`src/rtl/sys_arr_pkg.sv`:
```
// Shared types and sizing for the systolic-array controller.
// Holds the FSM state encoding, default dimensions and the array pipeline latency.
package sys_arr_pkg;

    typedef enum logic [2:0] {IDLE, LOAD_W, STREAM, DRAIN, DONE} state_e;

    localparam int DEF_WIDTH_HEIGHT = 2;
    localparam int DEF_ADDR_WIDTH   = 8;

    // Cycles from the first active cycle to the first valid output row.
    function automatic int latency(input int wh);
        return 2 * wh - 1;
    endfunction

endpackage

```
`src/rtl/sys_arr_out_seq.sv`:
```
// Delayed result-write sequencer: after a launch pulse it waits out the array latency,
// then raises out_wr_en for num_vecs cycles while out_addr counts up and saturates.
module sys_arr_out_seq
    import sys_arr_pkg::*;
#(
    parameter int width_height = DEF_WIDTH_HEIGHT,
    parameter int addr_width   = DEF_ADDR_WIDTH
) (
    input  logic                  clk,
    input  logic                  reset,
    input  logic                  clear,
    input  logic                  launch,
    input  logic [addr_width-1:0] num_vecs,
    output logic                  out_wr_en,
    output logic [addr_width-1:0] out_addr,
    output logic                  last
);

    localparam int LAT = latency(width_height);

    logic [LAT-1:0]        launch_q, launch_d;
    logic                  en_q, en_d;
    logic [addr_width-1:0] addr_q, addr_d;

    assign last      = en_q && (addr_q == num_vecs - addr_width'(1));
    assign out_wr_en = en_q;
    assign out_addr  = addr_q;

    always_comb begin
        launch_d = LAT'({launch_q, launch});
        en_d     = en_q;
        addr_d   = addr_q;
        if (clear) begin
            launch_d = '0;
            en_d     = 1'b0;
            addr_d   = '0;
        end else if (launch_q[LAT-1]) begin
            en_d   = 1'b1;
            addr_d = '0;
        end else if (last) begin
            // address is left on its final value until the controller goes idle
            en_d = 1'b0;
        end else if (en_q) begin
            addr_d = addr_q + addr_width'(1);
        end
    end

    always_ff @(posedge clk or posedge reset) begin
        if (reset) begin
            launch_q <= '0;
            en_q     <= 1'b0;
            addr_q   <= '0;
        end else begin
            launch_q <= launch_d;
            en_q     <= en_d;
            addr_q   <= addr_d;
        end
    end

endmodule

```
`src/rtl/sys_arr_ctrl.sv`:
```
// Systolic-array job controller: loads weights, streams input vectors, and hands the
// delayed result window to sys_arr_out_seq. All outputs come straight from flops.
module sys_arr_ctrl
    import sys_arr_pkg::*;
#(
    parameter int width_height = DEF_WIDTH_HEIGHT,
    parameter int addr_width   = DEF_ADDR_WIDTH
) (
    input  logic                  clk,
    input  logic                  reset,
    input  logic                  start,
    input  logic                  abort,
    input  logic [addr_width-1:0] num_vecs,
    output logic                  wwrite,
    output logic [addr_width-1:0] w_addr,
    output logic                  active,
    output logic [addr_width-1:0] d_addr,
    output logic                  out_wr_en,
    output logic [addr_width-1:0] out_addr,
    output logic                  busy,
    output logic                  done
);

    localparam logic [addr_width-1:0] W_LAST = addr_width'(width_height - 1);

    state_e                state_q, state_d;
    logic [addr_width-1:0] nv_q, nv_d;
    logic [addr_width-1:0] w_addr_q, w_addr_d;
    logic [addr_width-1:0] d_addr_q, d_addr_d;
    logic                  wwrite_q, wwrite_d;
    logic                  active_q, active_d;
    logic                  busy_q, busy_d;
    logic                  done_q, done_d;
    logic                  launch, seq_last, seq_clear;

    always_comb begin
        state_d  = state_q;
        nv_d     = nv_q;
        w_addr_d = w_addr_q;
        d_addr_d = d_addr_q;
        wwrite_d = 1'b0;
        active_d = 1'b0;
        done_d   = 1'b0;
        launch   = 1'b0;
        if (abort) begin
            state_d  = IDLE;
            w_addr_d = '0;
            d_addr_d = '0;
        end else begin
            case (state_q)
                IDLE: begin
                    w_addr_d = '0;
                    d_addr_d = '0;
                    if (start) begin
                        state_d  = LOAD_W;
                        nv_d     = num_vecs;
                        wwrite_d = 1'b1;
                    end
                end
                LOAD_W: begin
                    if (w_addr_q == W_LAST) begin
                        if (nv_q == '0) begin
                            state_d = DONE;
                            done_d  = 1'b1;
                        end else begin
                            state_d  = STREAM;
                            active_d = 1'b1;
                            launch   = 1'b1;
                        end
                    end else begin
                        wwrite_d = 1'b1;
                        w_addr_d = w_addr_q + addr_width'(1);
                    end
                end
                STREAM: begin
                    if (d_addr_q == nv_q - addr_width'(1)) begin
                        state_d = DRAIN;
                    end else begin
                        active_d = 1'b1;
                        d_addr_d = d_addr_q + addr_width'(1);
                    end
                end
                DRAIN: begin
                    if (seq_last) begin
                        state_d = DONE;
                        done_d  = 1'b1;
                    end
                end
                DONE: begin
                    state_d  = IDLE;
                    w_addr_d = '0;
                    d_addr_d = '0;
                end
                default: state_d = IDLE;
            endcase
        end
        busy_d = (state_d != IDLE);
    end

    // Output sequencer is flushed whenever the controller is heading to IDLE.
    assign seq_clear = (state_d == IDLE);

    always_ff @(posedge clk or posedge reset) begin
        if (reset) begin
            state_q  <= IDLE;
            nv_q     <= '0;
            w_addr_q <= '0;
            d_addr_q <= '0;
            wwrite_q <= 1'b0;
            active_q <= 1'b0;
            busy_q   <= 1'b0;
            done_q   <= 1'b0;
        end else begin
            state_q  <= state_d;
            nv_q     <= nv_d;
            w_addr_q <= w_addr_d;
            d_addr_q <= d_addr_d;
            wwrite_q <= wwrite_d;
            active_q <= active_d;
            busy_q   <= busy_d;
            done_q   <= done_d;
        end
    end

    sys_arr_out_seq #(
        .width_height(width_height),
        .addr_width  (addr_width)
    ) u_out_seq (
        .clk      (clk),
        .reset    (reset),
        .clear    (seq_clear),
        .launch   (launch),
        .num_vecs (nv_q),
        .out_wr_en(out_wr_en),
        .out_addr (out_addr),
        .last     (seq_last)
    );

    assign wwrite = wwrite_q;
    assign w_addr = w_addr_q;
    assign active = active_q;
    assign d_addr = d_addr_q;
    assign busy   = busy_q;
    assign done   = done_q;

endmodule
```
`config.mk`:
```
export PLATFORM = asap7
export DESIGN_NAME = sys_arr_ctrl
export DESIGN_NICKNAME = d
export VERILOG_FILES = /design/src/rtl/sys_arr_pkg.sv /design/src/rtl/sys_arr_out_seq.sv /design/src/rtl/sys_arr_ctrl.sv
export SDC_FILE = /design/constraint.sdc
export NUM_CORES = 1
export LEC_CHECK = 0
export BUFFER_PORTS_ARGS = -buffer_cell BUFx2_ASAP7_75t_R
export CAP_MARGIN = 10
export CORE_ASPECT_RATIO = 0.5
export CORE_UTILIZATION = 40
export CORNER = TC
export CTS_CLUSTER_DIAMETER = 8
export CTS_CLUSTER_SIZE = 30
export DETAILED_ROUTE_END_ITERATION = 10
export GPL_ROUTABILITY_DRIVEN = 0
export GPL_TIMING_DRIVEN = 0
export PLACE_DENSITY = 0.57
export SYNTH_ARGS = -nofsm -noshare
export SYNTH_HDL_FRONTEND = slang
export SYNTH_SLANG_ARGS = --single-unit
export TNS_END_PERCENT = 10
```
`constraint.sdc`:
```
# times in ps, capacitances in fF
create_clock -name clk -period 463 [get_ports clk]
set_input_delay 69.45 -clock clk [delete_from_list [all_inputs] [get_ports clk]]
set_output_delay 69.45 -clock clk [all_outputs]
set_load 3 [all_outputs]
```
; ---- Word level (Yosys, flattened, before mapping)
; Index checks and enable logic that the tools add are counted.
[word_totals]
register_bits = 43
in_bits = 12
output_inout_bits = 29
wordCells = 77
[classes]
add_sub_neg = 4
n_eq_ne = 10
muxes = 37
n_bitwise = 1
n_reduce_logical = 14
[op_table]
columns = op, n
row1 = 2-to-1 mux 8 bit, 8
row2 = case mux 8 bit (2 select lines), 2
row3 = adder 8 x 1 -> 8 bit (second input constant), 3
row4 = 2-to-1 mux 3 bit, 7
row5 = equality test 8 bit, 2
row6 = 2-to-1 mux 1 bit, 16
row7 = nonzero test 3 bit, 5
row8 = case mux 3 bit (4 select lines), 1
row9 = equality test 8 x 1 -> 1 bit (second input constant), 1
row10 = logical NOT 8 bit, 1
row11 = subtractor 8 x 1 -> 8 bit (second input constant), 1
row12 = equality test 3 x 2 -> 1 bit (second input constant), 2
row13 = logical NOT 3 bit, 2
row14 = != test 3 bit (second input constant), 2
row15 = case mux 1 bit (2 select lines), 3
row16 = AND reduction 2 bit, 3
row17 = equality test 3 x 1 -> 1 bit (second input constant), 1
row18 = equality test 3 bit (second input constant), 1
row19 = != test 3 x 1 -> 1 bit (second input constant), 1
row20 = AND reduction 3 bit, 1
row21 = OR reduction 2 bit, 1
row22 = logical AND 1 bit, 1
row23 = inverter 1 bit, 1

; ---- Longest topological paths before layout
[logic_depth]
depth_word = 9
depth_mapped = 10
mapped_depth_nobuf = 7

; ---- Modules after synthesis
; Synthesis repeated with hierarchy kept, for this count alone.
[hier_totals]
cells_unflattened = 316
area_unflattened_um2 = 42.282
[by_module_without_submodules]
columns = module, n_inst, cells_each, area_each_um2, seq_area_each_um2
row1 = sys_arr_ctrl, 1, 218, 29.145, 11.372
row2 = sys_arr_out_seq, 1, 98, 13.137, 4.549

; ---- Worst setup path after synthesis
; Ideal clock, no wire load.
[synth_timing]
kind = reg2reg
from = register nv_q[2]
to = register d_addr_q[1], in the netlist d_addr[1]
setup_time_ps = 18.5
t_arrival_ps = 307.8
required_ps = 444.5
setup_slack_ps = 136.7
stages_incl_launch_ff = 9
path_buffers = 1
period_less_slack_ps = 326.3
path_cell_list = DFFASRHQNx1 -> AND4x2 -> XNOR2x2 -> AND3x1 -> AO31x2 -> AO21x1 -> BUFx3 -> XNOR2x2 -> AND2x4
[synth_between]
elab_chain_cells = 4
[synth_lines]
columns = element, line_no
row1 = start: declaration, sys_arr_ctrl.sv:27  ; logic [addr_width-1:0] nv_q, nv_d;
row2 = start signal: assignment, sys_arr_ctrl.sv:115  ; nv_q <= nv_d;
row3 = subtractor 8 x 1 -> 8 bit, sys_arr_ctrl.sv:76  ; if (d_addr_q == nv_q - addr_width'(1)) begin
row4 = equality test 8 bit, sys_arr_ctrl.sv:76
row5 = != test 3 bit (no line), n/a
row6 = AND reduction 2 bit (no line), n/a
row7 = end signal: assignment, sys_arr_ctrl.sv:117  ; d_addr_q <= d_addr_d;
row8 = end: declaration, sys_arr_ctrl.sv:29  ; logic [addr_width-1:0] d_addr_q, d_addr_d;
; No other way between the ends.
; A chain may end at the register's enable or synchronous reset.

; ---- Final worst setup path
; Same ends and word-level chain as after synthesis.

==> flow_summary.ini <==
[run_status]
status = finished clean

[cells_and_area]
fill_cells = 533
areaGrowthSynthToFinish_pct = 18.1
layout_commonest_cell = BUFx2
drive_above_1_share_pct = 35.0
antenna-diode-count = 0
final_net_count = 386
multiInputGateArea_um2 = 20.2
design_area_um2 = 46.9
regArea_um2 = 15.9
final_cell_mix = BUFx2, INVx1, DFFASRHQNx1, TIEHIx1, AO21x1
post-route-util_pct = 49.4

[global_routing]
grt_start_max_net_pins = 32
grt_pass1_vias = 2760
overflow = 0
track_usage_pct = 6.82
grt_first_pass_wirelength_mm = 1.26

[routing]
wl_um = 766
drt_iter0_markers = 44
first_pass_iters = 2
ant_nets = 0
drc_errors = 0
dr_total_vias = 2825
vias_per_cell = 6.66
wire_per_inst_um = 1.81

[setup_path]
max_stage_delay_ps = 87
worstPathMaxFanout = 10
crit_arrival_ps = 391
critPathCaptureType = flop
crit_chain = AND4x2 > XNOR2x2 > AND3x1 > AO31x2 > AO21x1 > BUFx3 > XNOR2x2 > AND2x4
crit_path_start_kind = flop
worst_r2r_path_depth = 8
r2r-end = d_addr[1]$_DFFE_PP0P_
path_class = flop to flop
required_ps = 504
r2r_slack_ps = 113
timing.rr.start = nv_q[2]$_DFFE_PP0P_
critPathSlowestCell = DFFASRHQNx1
crit_top_cell = XNOR2x2

[die]
die_area_um2 = 145
initial_core_util_pct = 41.9
num_io_pins = 41
die_y_um = 9.04
num_rows = 25
die_w_um = 16.1
core_area_um2 = 94.8

[hold_path]
hold_class = primary input to async pin

[synthesis]
synth_area_um2 = 39.7
post-synth-top-area-cell = DFFASRHQNx1
ys_warn_count = 1
syn_inst = 286
yosys_register_bits = 42
synth.distinct_cells = 33
avgSynthCellArea_um2 = 0.139
seq_area_frac_synth_pct = 40.1
ys_top_cells_by_area = DFFASRHQNx1, XNOR2x2, INVx1
yosysTopAreaCellShare_pct = 40.1

[cts]
hold_buffers = 0
cts_tree = built
clk_pin_slew_ps = 24
cts-root-buf = BUFx4
cts_inserted_buffers = 5
cts_setup_buffers = 0
cts.repair.resized = 0
htree_num_levels = 2
worstSkewPairLatency_ps = 57
clock_path_buffers = 2
cts.sink_count = 42

[pwr]
ir_worst_vdd_mv = 1.26
p_leak_nw = 36.7
powerDensity_nw_per_um2 = 4710

[sta]
finalSetupViolations = 0
fin_ws_ps = 113
tns_ps = 0
whs_ps = 18.5
hold_viol = 0
fin_skew_ps = 3.46
fmaxAchievable_mhz = 2850
drv_slew = 0
post-route-min-period_ps = 350
slew_headroom_pct = 73.3
period_share_pct = 75.7
rsz0062_at_grt = false
tightest_slew_ps = 85.4

[placed_design]
postPlaceCellArea_um2 = 46.1
post-dp-hpwl_um = 604
port-buffer-count = 39
place_ws_ps = 116

[flow_run]
cap_viol_max_count = 0
cell families after synthesis:
logic type / share of synthesized area, %
compound gates: 19.3
xor+xnor: 9.37
buf+inv: 8.78
flops: 40.1
other cells: 0.110
simple gates: 22.3
worst max-delay path by stage:
stage	startpoint	end	cells past startpoint
after floorplan	nv_q[2]$_DFFE_PP0P_	d_addr[1]$_DFFE_PP0P_	8
after global placement	nv_q[2]$_DFFE_PP0P_	d_addr[1]$_DFFE_PP0P_	8
final	nv_q[2]$_DFFE_PP0P_	d_addr[1]$_DFFE_PP0P_	8
after detailed placement	nv_q[2]$_DFFE_PP0P_	u_out_seq.out_addr[1]$_DFFE_PP0P_	9
after CTS	nv_q[2]$_DFFE_PP0P_	d_addr[1]$_DFFE_PP0P_	8
after global routing	nv_q[2]$_DFFE_PP0P_	d_addr[1]$_DFFE_PP0P_	8
report_power, final:
group | internal, W | switching, W | leakage (nW)
sequential | 0.0000750 | 0.00000622 | 6.35
clock | 0.0000277 | 0.0000349 | 0.912
combinational | 0.0000387 | 0.0000383 | 29.4
area by class of cell:
type | instances | share of cell area, %
tie cells | 42 | 3.92
repair buffers | 40 | 6.75
clock inverters | 1 | 0.156
well taps | 50 | 3.11
clock buffers | 6 | 1.46
inverters | 43 | 4.04
multi-input cells | 185 | 43.2
flip-flops and latches | 42 | 34.0
plain buffers | 15 | 3.42
state kept, by name, indices dropped and copies added (netlist names):
register	count
u_out_seq.out_addr	8
w_addr	8
u_out_seq.out_wr_en	1
active	1
busy	1
wwrite	1
nv_q	8
state_q	2
u_out_seq.launch_q	3
done	1
d_addr	8
synth_stat cells (all sizes together):
library cell / n
XNOR2: 16
NAND3: 2
BUF: 15
AND4: 8
AO32: 4
AND5: 3
AOI21: 3
OA21: 12
NOR3: 2
AO31: 1
AND2: 8
OAI21: 16
DFFASRHQN: 42
INV: 43
AO21: 20
OR4: 3
OR2: 11
NAND2: 15
OA221: 1
NOR2: 11
OR3: 19
OA211: 12
XOR2: 7
AOI22: 1
AND3: 10
TIEHI: 1
metrics by stage:
| step | cells | power (W) |
|---|---|---|
| floorplan | 327 | 0.000150 |
| global placement | 416 | 0.000159 |
| detailed placement | 417 | 0.000160 |
| CTS | 424 | 0.000222 |
| global route | 424 | 0.000230 |
| finish | 424 | 0.000221 |
critical path, delay by kind of cell (launching register included):
family                    cells  cell delay (ps)
and+or+nand+nor               3               95
DFF                           1               87
xor gates and xnor gates      2               73
AOI/OAI and AO/OA             2               50
buffers and inverters         1               28
metal layers:
layer	up-vias	global-route usage, %	routed length (um)
M1	1085	-	-
M6	0	0	0
M7	-	0	0
M2	1590	14.8	306
M4	31	2.58	58
M5	0	1.90	29
M3	119	13.8	371
No activity file was read; power rests on OpenSTA's default activity.
